File: src/rtl/bus_frame_tx_if.sv
// Bus bundle for bus_frame_tx: upstream payload handshake plus the framed
// output bus that feeds the frame checker. The slave modport is the
// transmitter; the master modport is whatever drives and consumes it.
interface bus_frame_tx_if #(
  parameter int BUS_SIZE = 16,
  parameter int WORD_NUM = 4
);
  logic [BUS_SIZE-1:0] in_data;
  logic                in_valid;
  logic                in_last;
  logic                in_ready;
  logic [BUS_SIZE-1:0] data_out;
  logic [WORD_NUM-1:0] output_control;
  logic                out_valid;
  logic                out_ready;

  modport slave (
    input  in_data, in_valid, in_last, out_ready,
    output in_ready, data_out, output_control, out_valid
  );

  modport master (
    output in_data, in_valid, in_last, out_ready,
    input  in_ready, data_out, output_control, out_valid
  );
endinterface

File: src/rtl/bus_frame_tx.sv
// Framing transmitter: collects one packet of payload beats into a local
// buffer, then emits header, the buffered beats in push order, and a trailer.
// Optional feature macro: BUS_FRAME_TX_CHECKSUM_EN. When it is defined, the
// trailer is the XOR of the packet's payload beats. When it is undefined, the
// trailer is a fixed 4'hE marker word.
module bus_frame_tx #(
  parameter int BUS_SIZE   = 16,
  parameter int WORD_SIZE  = 4,
  parameter int FIFO_DEPTH = 8
) (
  input  logic          clk,
  input  logic          reset,
  bus_frame_tx_if.slave bus
);
  localparam int         WORD_NUM = BUS_SIZE / WORD_SIZE;
  localparam int         AW       = (FIFO_DEPTH > 1) ? $clog2(FIFO_DEPTH) : 1;
  localparam logic [7:0] LP_LAST  = 8'(FIFO_DEPTH - 1);

  typedef enum logic [1:0] {COLLECT, HEADER, PAYLOAD, TRAILER} state_t;

  state_t              r_state;
  state_t              w_state_nxt;
  logic                r_live;        // low only until the first edge after reset
  logic [3:0]          r_seq;
  logic [7:0]          r_count;       // beats buffered in the current packet
  logic [7:0]          r_rd_idx;      // next beat to transmit
  logic [BUS_SIZE-1:0] r_mem [FIFO_DEPTH];
  logic [BUS_SIZE-1:0] r_data_out;
  logic                r_out_valid;

  logic                w_in_ready;
  logic                w_push;
  logic                w_xfer;
  logic [7:0]          w_count_nxt;
  logic [7:0]          w_rd_nxt;
  logic [BUS_SIZE-1:0] w_trailer;
  logic [BUS_SIZE-1:0] w_data_nxt;

  assign w_push = bus.in_valid & w_in_ready;
  // out_valid is high in every transmit state, so it alone qualifies a beat.
  assign w_xfer = r_out_valid & bus.out_ready;

`ifdef BUS_FRAME_TX_CHECKSUM_EN
  logic [BUS_SIZE-1:0] r_csum;

  // Running XOR of accepted payload beats; cleared as the frame completes.
  always_ff @(posedge clk or posedge reset) begin
    if (reset) begin
      r_csum <= '0;
    end else if (w_push) begin
      r_csum <= r_csum ^ bus.in_data;
    end else if (r_state == TRAILER && w_xfer) begin
      r_csum <= '0;
    end
  end

  assign w_trailer = r_csum;
`else
  assign w_trailer = {4'hE, {(BUS_SIZE-4){1'b0}}};
`endif

  // State register.
  always_ff @(posedge clk or posedge reset) begin
    if (reset) r_state <= COLLECT;
    else       r_state <= w_state_nxt;
  end

  // Next-state logic: a packet closes on in_last or when it fills the buffer.
  always_comb begin
    // NOTE: the default assignment first keeps every path assigned, so no latch is inferred.
    w_state_nxt = r_state;
    unique case (r_state)
      COLLECT: if (w_push && (bus.in_last || r_count == LP_LAST)) w_state_nxt = HEADER;
      HEADER:  if (w_xfer) w_state_nxt = PAYLOAD;
      PAYLOAD: if (w_xfer && r_rd_idx == r_count - 8'd1) w_state_nxt = TRAILER;
      TRAILER: if (w_xfer) w_state_nxt = COLLECT;
      default: w_state_nxt = COLLECT;
    endcase
  end

  // Output logic: input handshake and the value data_out takes on the next edge.
  always_comb begin
    w_in_ready  = r_live && (r_state == COLLECT) && (r_count != 8'(FIFO_DEPTH));
    w_count_nxt = (bus.in_valid && w_in_ready) ? r_count + 8'd1 : r_count;
    w_rd_nxt    = (r_state == PAYLOAD && w_xfer) ? r_rd_idx + 8'd1 : r_rd_idx;
    w_data_nxt  = '0;
    unique case (w_state_nxt)
      HEADER:  w_data_nxt = BUS_SIZE'({4'hF, r_seq, w_count_nxt});
      PAYLOAD: w_data_nxt = r_mem[w_rd_nxt[AW-1:0]];
      TRAILER: w_data_nxt = w_trailer;
      default: w_data_nxt = '0;
    endcase
  end

  // Payload buffer write port.
  // NOTE: storage is not reset; r_count marks what is valid, so stale words are never sent.
  always_ff @(posedge clk) begin
    if (w_push) r_mem[r_count[AW-1:0]] <= bus.in_data;
  end

  // Counters, sequence number and registered output beat.
  always_ff @(posedge clk or posedge reset) begin
    if (reset) begin
      // NOTE: sequential state uses non-blocking assignments so all registers update together.
      r_live      <= 1'b0;
      r_seq       <= 4'd0;
      r_count     <= 8'd0;
      r_rd_idx    <= 8'd0;
      r_data_out  <= '0;
      r_out_valid <= 1'b0;
    end else begin
      r_live      <= 1'b1;
      r_data_out  <= w_data_nxt;
      r_out_valid <= (w_state_nxt != COLLECT);
      if (r_state == TRAILER && w_xfer) begin
        r_seq    <= r_seq + 4'd1;
        r_count  <= 8'd0;
        r_rd_idx <= 8'd0;
      end else begin
        r_count  <= w_count_nxt;
        r_rd_idx <= w_rd_nxt;
      end
    end
  end

  assign bus.in_ready       = w_in_ready;
  assign bus.data_out       = r_data_out;
  assign bus.out_valid      = r_out_valid;
  assign bus.output_control = {WORD_NUM{r_out_valid}};
endmodule

File: src/flat_wrapper.sv
// flat-port wrapper written by rule: the top's interface ports become plain ports
module bus_frame_tx_flat 
#(
  parameter int BUS_SIZE   = 16,
  parameter int WORD_SIZE  = 4,
  parameter int FIFO_DEPTH = 8
)
  (clk, reset, bus_in_data, bus_in_valid, bus_in_last, bus_out_ready, bus_in_ready, bus_data_out, bus_output_control, bus_out_valid);
  bus_frame_tx_if #(.BUS_SIZE(BUS_SIZE), .WORD_NUM((4))) bus_i ();
  input  logic clk;
  input  logic reset;
  input wire logic [$bits(bus_i.in_data)-1:0] bus_in_data;
  input wire logic [$bits(bus_i.in_valid)-1:0] bus_in_valid;
  input wire logic [$bits(bus_i.in_last)-1:0] bus_in_last;
  input wire logic [$bits(bus_i.out_ready)-1:0] bus_out_ready;
  output wire logic [$bits(bus_i.in_ready)-1:0] bus_in_ready;
  output wire logic [$bits(bus_i.data_out)-1:0] bus_data_out;
  output wire logic [$bits(bus_i.output_control)-1:0] bus_output_control;
  output wire logic [$bits(bus_i.out_valid)-1:0] bus_out_valid;
  assign bus_i.in_data = bus_in_data;
  assign bus_i.in_valid = bus_in_valid;
  assign bus_i.in_last = bus_in_last;
  assign bus_i.out_ready = bus_out_ready;
  assign bus_in_ready = bus_i.in_ready;
  assign bus_data_out = bus_i.data_out;
  assign bus_output_control = bus_i.output_control;
  assign bus_out_valid = bus_i.out_valid;
  bus_frame_tx #(.BUS_SIZE(BUS_SIZE), .WORD_SIZE(WORD_SIZE), .FIFO_DEPTH(FIFO_DEPTH)) u_core (.clk(clk), .reset(reset), .bus(bus_i));
endmodule
File: config.mk
export PLATFORM = ihp-sg13g2
export DESIGN_NAME = bus_frame_tx_flat
export DESIGN_NICKNAME = d
export VERILOG_FILES = /design/src/rtl/bus_frame_tx_if.sv /design/src/rtl/bus_frame_tx.sv /design/src/flat_wrapper.sv
export SDC_FILE = /design/constraint.sdc
export NUM_CORES = 1
export LEC_CHECK = 0
export BUFFER_PORTS_ARGS = -buffer_cell sg13g2_buf_2
export CAP_MARGIN = 0
export CORE_AREA = 18 18 185 188
export CTS_CLUSTER_DIAMETER = 40
export DETAILED_ROUTE_END_ITERATION = 8
export DIE_AREA = 0 0 203 206
export PLACE_DENSITY = 0.81
export SETUP_SLACK_MARGIN = 0.1
export SLEW_MARGIN = 20
export SYNTH_ARGS = -nofsm -noshare
export SYNTH_HDL_FRONTEND = slang
export SYNTH_SLANG_ARGS = --single-unit
File: constraint.sdc
create_clock -name clk -period 2.1 [get_ports clk]
set_input_delay 0.42 -clock clk [delete_from_list [all_inputs] [get_ports clk]]
set_output_delay 0.42 -clock clk [all_outputs]
set_load 0.01 [all_outputs]
==> reports/results.tsv, run 1 <==
metric	value	unit
status	finished with violations	
violations	fanout limit	
avgRoutedWirePerCell	30.0	um
finalSetupViolCount	0	
fin_crit_sh	88.5	%
rows	44	
yosysUniqueCellTypes	31	
rsz0062_at_grt	false	
cts_resized	0	
min_period	1.86	ns
synth-seq-cells	168	
drv_slew	0	
clock-skew-final	0.0189	ns
slew_headroom	82.7	%
cts_tree	built	
root_buffer	buf_8	
drive_above_1_share	11.4	%
yosysWarnings	1	
cts.clk_slew.worst_paths	0.03	ns
taps	0	
end_kind	flop	
maxCapViolations	0	
grt_usage	10.0	%
max_stage_delay	0.31	ns
setup_tns	0	ns
vias	6544	
hold_viol	0	
clk-insertion-delay-late	0.38	ns
gr-total-overflow	0	
critPathLaunchType	flop	
tightest_slew	0.435	ns
cts_setup_buffers	0	
diodes	0	
power.density	711	mW/mm^2
grt_pass1_vias	6866	
drtIter0Drc	401	
cts_max_path_buffers	3	
hold_start	u_core.r_seq[2]	
htree_levels	5	
hold_class	reg2reg	
synth_cells	788	
path_buf_inv	3	
peakVddDrop	0.00602	V
p_leak	655	nW
pin_count	43	
dp_hpwl	22.6	mm
crit_type	reg2reg	
final_cell_mix	dfrbpq_1, mux2_1, tiehi	
grt_first_pass_wirelength	48.0	mm
worst_slack	0.241	ns
cp-startpoint	u_core.r_count[1]	
final_common_cell	dfrbpq_1	
yosysSeqAreaShare	49.4	%
drv_fanout	1	
placed_area	0.0180	sq mm
syn_avg_cell_area	21.2	sq um
die_w	203	um
io_buffers	42	
layout.nets	1034	
crit_arrival	2.12	ns
postRouteAntennaNets	0	
clock-sinks	168	
drc	0	
path_cells	buf_1 > inv_1 > xnor2_1 > o21ai_1 > nand4_1 > a221oi_1 > nor2_1 > inv_2 > mux2_1	
viasPerCell	6.42	
hold_buffers	0	
die_h	206	um
wl	30.6	mm
start_util	60.2	%
area_growth	17.4	%
antenna_found_initial	0	
grt_max_degree	17	
cts_buffers	49	
r2r_start	u_core.r_count[1]	
crit_path_top_delay_cell	a221oi_1	
fillers	1175	
cp.required	2.36	ns
dr.pass1.iters	4	
design.core.area	0.0277	sq mm
post-place-ws	0.161	ns
cp_top_family	compound AO/OA/AOI/OAI gates	
crit_fanout	6	
fin_area	0.0196	sq mm
clock.fmax	0.538	GHz
dieArea	0.0418	sq mm
gp_congestion	0.479	
syn_area	0.0167	sq mm
## worst reg2reg max path: stages (launching register included)
cell and delay (ns):
dfrbpq_1 0.23, buf_1 0.15, inv_1 0.09, xnor2_1 0.11, o21ai_1 0.16, nand4_1 0.19, a221oi_1 0.31, nor2_1 0.21
inv_2 0.11, mux2_1 0.19
## power breakdown
| group | internal [mW] | total, mW | switching [mW] |
|---|---|---|---|
| combinational | 2.03 | 3.57 | 1.54 |
| sequential | 6.29 | 7.02 | 0.732 |
| clock | 2.27 | 3.32 | 1.05 |
| total | 10.6 | 13.9 | 3.32 |
## state kept, by name, summed over array words and instances (netlist names)
name and cells:
u_core.r_rd_idx 8, u_core.bus.out_valid 1, u_core.r_seq 4, u_core.bus.data_out 16, u_core.r_state 2, u_core.r_count 8, u_core.r_live 1, u_core.r_mem 128
## stage by stage
step           hold WS (ns)  power, mW  cells  utilization, %
3_5_place_dp          0.276       10.6    962            65.1
5_1_grt               0.241       14.5   1019            70.7
6_report              0.278       13.9   1019            70.7
4_1_cts               0.276       13.9   1019            70.7
3_3_place_gp          0.271       10.4    962            65.1
2_1_floorplan         0.260       9.62    916               -
## cells in the mapped netlist, drive strengths merged
| master | count | area, sq um |
|---|---|---|
| and3 | 2 | 25.4 |
| nor2 | 45 | 330 |
| nor2b | 5 | 45.4 |
| nand3b | 11 | 140 |
| or2 | 8 | 72.6 |
| dfrbpq | 168 | 8230 |
| a21oi | 17 | 154 |
| a21o | 11 | 140 |
| buf | 86 | 755 |
| nor4 | 3 | 32.7 |
| mux4 | 47 | 1790 |
| nor3 | 18 | 163 |
| or4 | 3 | 43.5 |
| a22oi | 15 | 163 |
| nand4 | 7 | 76.2 |
| xor2 | 5 | 72.6 |
| nand2 | 39 | 283 |
| tiehi | 1 | 7.26 |
| xnor2 | 16 | 232 |
| o21ai | 66 | 599 |
| a221oi | 7 | 102 |
| and2 | 9 | 81.6 |
| mux2 | 153 | 2780 |
| nand2b | 12 | 109 |
| inv | 18 | 102 |
| nand3 | 16 | 145 |
## cell families (layout without fill, tap and decap cells)
kind of cell | count (synthesis) | count (layout) | synth area share, %
mux | 200 | 200 | 27.4
simple gates | 178 | 178 | 9.28
flops | 168 | 168 | 49.4
compound gates | 116 | 116 | 6.94
buf+inv | 104 | 207 | 5.14
xor+xnor | 21 | 21 | 1.83
other cells | 1 | 129 | 0.0435
## cell type report
type / instances / area (sq um) / area share, %
multi-input combinational: 515 / 7580 / 38.7
sequential: 168 / 8230 / 42.1
tie: 129 / 936 / 4.78
clock buffer: 49 / 1500 / 7.69
timing repair buffer: 132 / 1180 / 6.03
inverter: 18 / 102 / 0.519
clock inverter: 8 / 43.5 / 0.222
## per-layer routing
layer / track usage (%) / routed length [um] / up-vias
Metal5: 0 / 0 / -
Metal4: 0.151 / 1020 / 0
Metal3: 15.4 / 13600 / 160
Metal2: 25.7 / 16000 / 3042
Metal1: - / - / 3342
## final timing paths
check	slack (ns)	cells after the start	to
worst max-delay path	0.24	9	u_core.bus.data_out[0]
worst min register to register	0.28	1	u_core.r_seq[2]
max in group asynchronous	1.34	4	u_core.r_rd_idx[6]
min in group asynchronous	0.36	2	u_core.r_seq[1]
worst min-delay path	0.28	1	u_core.r_seq[2]
worst max register to register	0.24	9	u_core.bus.data_out[0]
Note: power is estimated with default switching activity, not from simulation.
==> run 2, diff against run 1 <==
--- a/config.mk
+++ b/config.mk
@@ -7,12 +7,14 @@
 export LEC_CHECK = 0
 export BUFFER_PORTS_ARGS = -buffer_cell sg13g2_buf_2
 export CAP_MARGIN = 0
-export CORE_AREA = 18 18 185 188
+export CORE_AREA = 18 18 183 186
+export CTS_BUF_LIST = sg13g2_buf_8
 export CTS_CLUSTER_DIAMETER = 40
 export DETAILED_ROUTE_END_ITERATION = 8
-export DIE_AREA = 0 0 203 206
-export PLACE_DENSITY = 0.81
+export DIE_AREA = 0 0 201 204
+export PLACE_DENSITY = 0.83
 export SETUP_SLACK_MARGIN = 0.1
+export SKIP_LAST_GASP = 1
 export SLEW_MARGIN = 20
 export SYNTH_ARGS = -nofsm -noshare
 export SYNTH_HDL_FRONTEND = slang
==> reports/results.tsv, run 2 (same netlist as run 1, synthesis figures left out) <==
metric	value	unit
status	finished with violations	
violations	fanout limit	
worst_slack	0.264	ns
setup_tns	0	ns
cts_setup_buffers	0	
grt_pass1_vias	6938	
htree_levels	5	
cts_max_path_buffers	3	
design.core.area	0.0274	sq mm
grt_first_pass_wirelength	48.3	mm
rows	44	
fillers	1154	
layout.nets	1041	
viasPerCell	6.46	
maxCapViolations	0	
crit_type	reg2reg	
gp_congestion	0.461	
crit_fanout	6	
end_kind	flop	
cts.clk_slew.worst_paths	0.03	ns
final_cell_mix	dfrbpq_1, mux2_1, tiehi	
start_util	60.9	%
clock-skew-final	0.0102	ns
critPathLaunchType	flop	
clock-sinks	168	
antenna_found_initial	0	
drv_fanout	1	
min_period	1.84	ns
drv_slew	0	
root_buffer	buf_8	
finalSetupViolCount	0	
wl	30.8	mm
drtIter0Drc	404	
p_leak	649	nW
clock.fmax	0.545	GHz
post-place-ws	0.136	ns
slew_headroom	80.6	%
final_common_cell	dfrbpq_1	
hold_buffers	0	
die_h	204	um
grt_usage	10.2	%
largest_register_ffs	128	
peakVddDrop	0.0120	V
diodes	0	
gr-total-overflow	0	
cts_tree	built	
fin_crit_sh	87.4	%
tightest_slew	0.487	ns
postRouteAntennaNets	0	
io_buffers	42	
clk-insertion-delay-late	0.31	ns
grt_max_degree	17	
avgRoutedWirePerCell	30.1	um
dieArea	0.0410	sq mm
vias	6630	
area_growth	15.3	%
cts_buffers	49	
hold_class	reg2reg	
dr.pass1.iters	4	
crit_arrival	2.02	ns
power.density	691	mW/mm^2
drc	0	
die_w	201	um
rsz0062_at_grt	false	
pin_count	43	
dp_hpwl	22.4	mm
taps	0	
hold_viol	0	
cp.required	2.29	ns
drive_above_1_share	10.8	%
cts_resized	0	
## run 2: worst paths after layout
| check | startpoint | endpoint | slack [ns] | cells past startpoint |
|---|---|---|---|---|
| min in group asynchronous | reset | u_core.bus.data_out[9] | 0.40 | 2 |
| min reg2reg | u_core.r_seq[2] | u_core.r_seq[2] | 0.28 | 1 |
| max reg2reg | u_core.r_count[1] | u_core.bus.data_out[5] | 0.26 | 9 |
| max in group asynchronous | reset | u_core.bus.data_out[10] | 1.21 | 4 |
| max | u_core.r_count[1] | u_core.bus.data_out[5] | 0.26 | 9 |
| min | u_core.r_seq[2] | u_core.r_seq[2] | 0.28 | 1 |
## run 2: metrics by stage
stage / hold slack (ns) / total power [mW] / cell area, sq um / instances / util (%)
floorplan: 0.260 / 9.62 / 17600 / 916 / -
global placement: 0.271 / 10.4 / 18000 / 969 / 65.8
detailed placement: 0.278 / 10.6 / 18000 / 969 / 65.8
CTS: 0.286 / 13.3 / 19200 / 1026 / 70.2
global route: 0.301 / 13.9 / 19200 / 1026 / 70.2
finish: 0.283 / 13.3 / 19200 / 1026 / 70.2
## run 2: area by class of cell
| cell class | instances | area [sq um] | area share [%] |
|---|---|---|---|
| Sequential cell | 168 | 8230 | 42.8 |
| Clock inverter | 8 | 43.5 | 0.227 |
| Clock buffer | 49 | 1160 | 6.01 |
| Inverter | 18 | 102 | 0.528 |
| Tie cell | 129 | 936 | 4.87 |
| Timing Repair Buffer | 139 | 1180 | 6.14 |
| Multi-Input combinational cell | 515 | 7580 | 39.4 |
## run 2: critical path: stages (launching register included)
cell and delay (ns):
dfrbpq_1 0.22, buf_1 0.12, or4_1 0.30, nor2_2 0.09, xnor2_1 0.10, a22oi_1 0.07
a221oi_1 0.29, nor2_1 0.22, inv_2 0.12, mux2_1 0.18
## run 2: power breakdown
part           internal [mW]  total (mW)  switching (mW)
Clock                   1.72        2.69           0.971
Sequential              6.29        7.05           0.759
Combinational           2.01        3.55            1.54
Total                   10.0        13.3            3.27
## run 2: layer usage
layer	routed length, um	global-route usage (%)
Metal2	15900	24.8
Metal3	13600	16.3
Metal4	1300	0.421
Metal5	0	0
==> run 3, diff against run 2 <==
--- a/config.mk
+++ b/config.mk
@@ -7,12 +7,12 @@
 export LEC_CHECK = 0
 export BUFFER_PORTS_ARGS = -buffer_cell sg13g2_buf_2
 export CAP_MARGIN = 0
-export CORE_AREA = 18 18 183 186
+export CORE_AREA = 18 18 192 195
 export CTS_BUF_LIST = sg13g2_buf_8
 export CTS_CLUSTER_DIAMETER = 40
 export DETAILED_ROUTE_END_ITERATION = 8
-export DIE_AREA = 0 0 201 204
-export PLACE_DENSITY = 0.83
+export DIE_AREA = 0 0 210 213
+export PLACE_DENSITY = 0.78
 export SETUP_SLACK_MARGIN = 0.1
 export SKIP_LAST_GASP = 1
 export SLEW_MARGIN = 20
==> constraint.sdc (replaced) <==
create_clock -name clk -period 1.6 [get_ports clk]
set_input_delay 0.32 -clock clk [delete_from_list [all_inputs] [get_ports clk]]
set_output_delay 0.32 -clock clk [all_outputs]
set_load 0.01 [all_outputs]
==> reports/results.tsv, run 3 (same netlist as run 1, synthesis figures left out) <==
metric	value	unit
peakVddDrop	0.0106	V
avgRoutedWirePerCell	29.2	um
drv_slew	0	
start_util	55.2	%
hold_class	in2reg	
crit_type	reg2reg	
slew_headroom	88.8	%
clock.fmax	0.652	GHz
dieArea	0.0447	sq mm
p_leak	789	nW
clock-skew-final	0.0102	ns
diodes	0	
drive_above_1_share	16.0	%
htree_levels	5	
wl_metal4	946	um
design.core.area	0.0302	sq mm
vias	6755	
wl	31.1	mm
wl_metal2	16.5	mm
clock-sinks	168	
power.net_switching	4.29	mW
finalSetupViolCount	0	
gp_congestion	0.488	
cts.clk_slew.worst_paths	0.03	ns
rows	46	
crit_fanout	6	
fin_hold_ws	0.258	ns
hold_buffers	0	
grt_first_pass_wirelength	48.2	mm
layout.nets	1079	
power.density	890	mW/mm^2
worst_slack	0.0661	ns
die_h	213	um
fin_cells	1064	
final_common_cell	dfrbpq_1	
gr-total-overflow	0	
rsz0062_at_grt	true	
swShare	24.2	%
antenna_found_initial	0	
p_comb_share	28.3	%
clkPwrFrac	19.9	%
seq_area	0.00824	sq mm
postRouteAntennaNets	0	
path_cells	xnor2_1 > xnor2_1 > o21ai_1 > nand4_1 > a221oi_1 > buf_2 > nor2_1 > inv_2 > mux2_1	
end_kind	flop	
area_growth	19.4	%
maxCapViolations	0	
viasPerCell	6.35	
max_stage_delay	0.21	ns
drtIter0Drc	346	
cts_max_path_buffers	3	
fillers	1389	
p_int	13.4	mW
taps	0	
cts_buffers	49	
drc	0	
fin_crit_sh	95.9	%
io_buffers	42	
grt_max_degree	17	
hold_viol	0	
grt_pass1_vias	6923	
cp.required	1.79	ns
p_seq_share	51.8	%
min_period	1.53	ns
cts_tree	built	
die_w	210	um
final_cell_mix	dfrbpq_1, mux2_1, tiehi	
crit_arrival	1.72	ns
fin_area	0.0199	sq mm
wl_metal3	13.6	mm
critPathLaunchType	flop	
status	finished with violations	
dr.pass1.iters	4	
multi_input_area	0.00761	sq mm
largest_register_ffs	128	
crit_top_cell	xnor2_1	
post-place-ws	-0.00996	ns
clk-insertion-delay-late	0.31	ns
grt_usage	9.34	%
tightest_slew	0.281	ns
placed_area	0.0184	sq mm
dp_cells	991	
crit_path_top_delay_cell	a221oi_1	
drv_fanout	1	
pin_count	43	
dp_hpwl	22.8	mm
root_buffer	buf_8	
violations	fanout limit	
## run 3: cell count changes in the layout (fill, tap and decap cells not counted), sizes merged
cell and delta:
buf +38
## run 3: final timing paths
kind	startpoint	to	slack (ns)	depth (start not counted)
max	u_core.r_count[2]	u_core.bus.data_out[2]	0.07	9
min	bus_in_data[8]	u_core.r_mem[6][8]	0.26	2
max reg2reg	u_core.r_count[2]	u_core.bus.data_out[2]	0.07	9
min reg2reg	u_core.r_seq[3]	u_core.r_seq[3]	0.28	1
max in group asynchronous	reset	u_core.bus.data_out[7]	0.90	4
min in group asynchronous	reset	u_core.bus.data_out[9]	0.31	2
## run 3: routing by layer
layer,vias to the layer above,share of wire (%),track usage (%)
Metal5,-,0.029,0
Metal4,4,3.0,0.0501
Metal3,173,44,14.5
Metal1,3452,-,-
Metal2,3126,53,24.0
## run 3: power by group through the flow
stage	logic (mW)	registers [mW]	clock network [mW]
floorplan	3.78	8.85	0
global placement	4.74	9.14	0
detailed placement	4.83	9.21	0
CTS	4.89	9.17	3.53
global route	5.44	9.34	3.73
finish	5.02	9.18	3.52
## run 3: worst max-delay path, delay by kind of cell, from the launching register on
family | cells | cell delay (ns)
AND/OR/NAND/NOR | 2 | 0.24
flip-flops | 1 | 0.20
AO/OA/AOI/OAI | 2 | 0.35
multiplexers | 1 | 0.18
buffers and inverters | 2 | 0.22
XOR/XNOR | 2 | 0.23
## run 3: final cells by class
class	instances	area share (%)
Sequential cell	168	41.4
Multi-Input combinational cell	515	38.2
Timing Repair Buffer	177	9.07
Clock buffer	49	5.81
Tie cell	129	4.71
Inverter	18	0.520
Clock inverter	8	0.219
## run 3: per-stage QoR
| step | utilization, % | setup TNS (ns) | power (mW) |
|---|---|---|---|
| final | 65.9 | 0 | 17.7 |
| after global routing | 65.9 | -0.00324 | 18.5 |
| after CTS | 65.2 | 0 | 17.6 |
| after detailed placement | 60.9 | -0.0202 | 14.0 |
| after global placement | 60.9 | 0 | 13.9 |
| after floorplan | - | 0 | 12.6 |
## run 3: what timing repair did
action / in CTS / in global routing
setup buffers: 5 / 11
endpoints found under the setup margin: 40 / 98
gates resized for setup: 7 / 33
pin swaps: 7 / 15
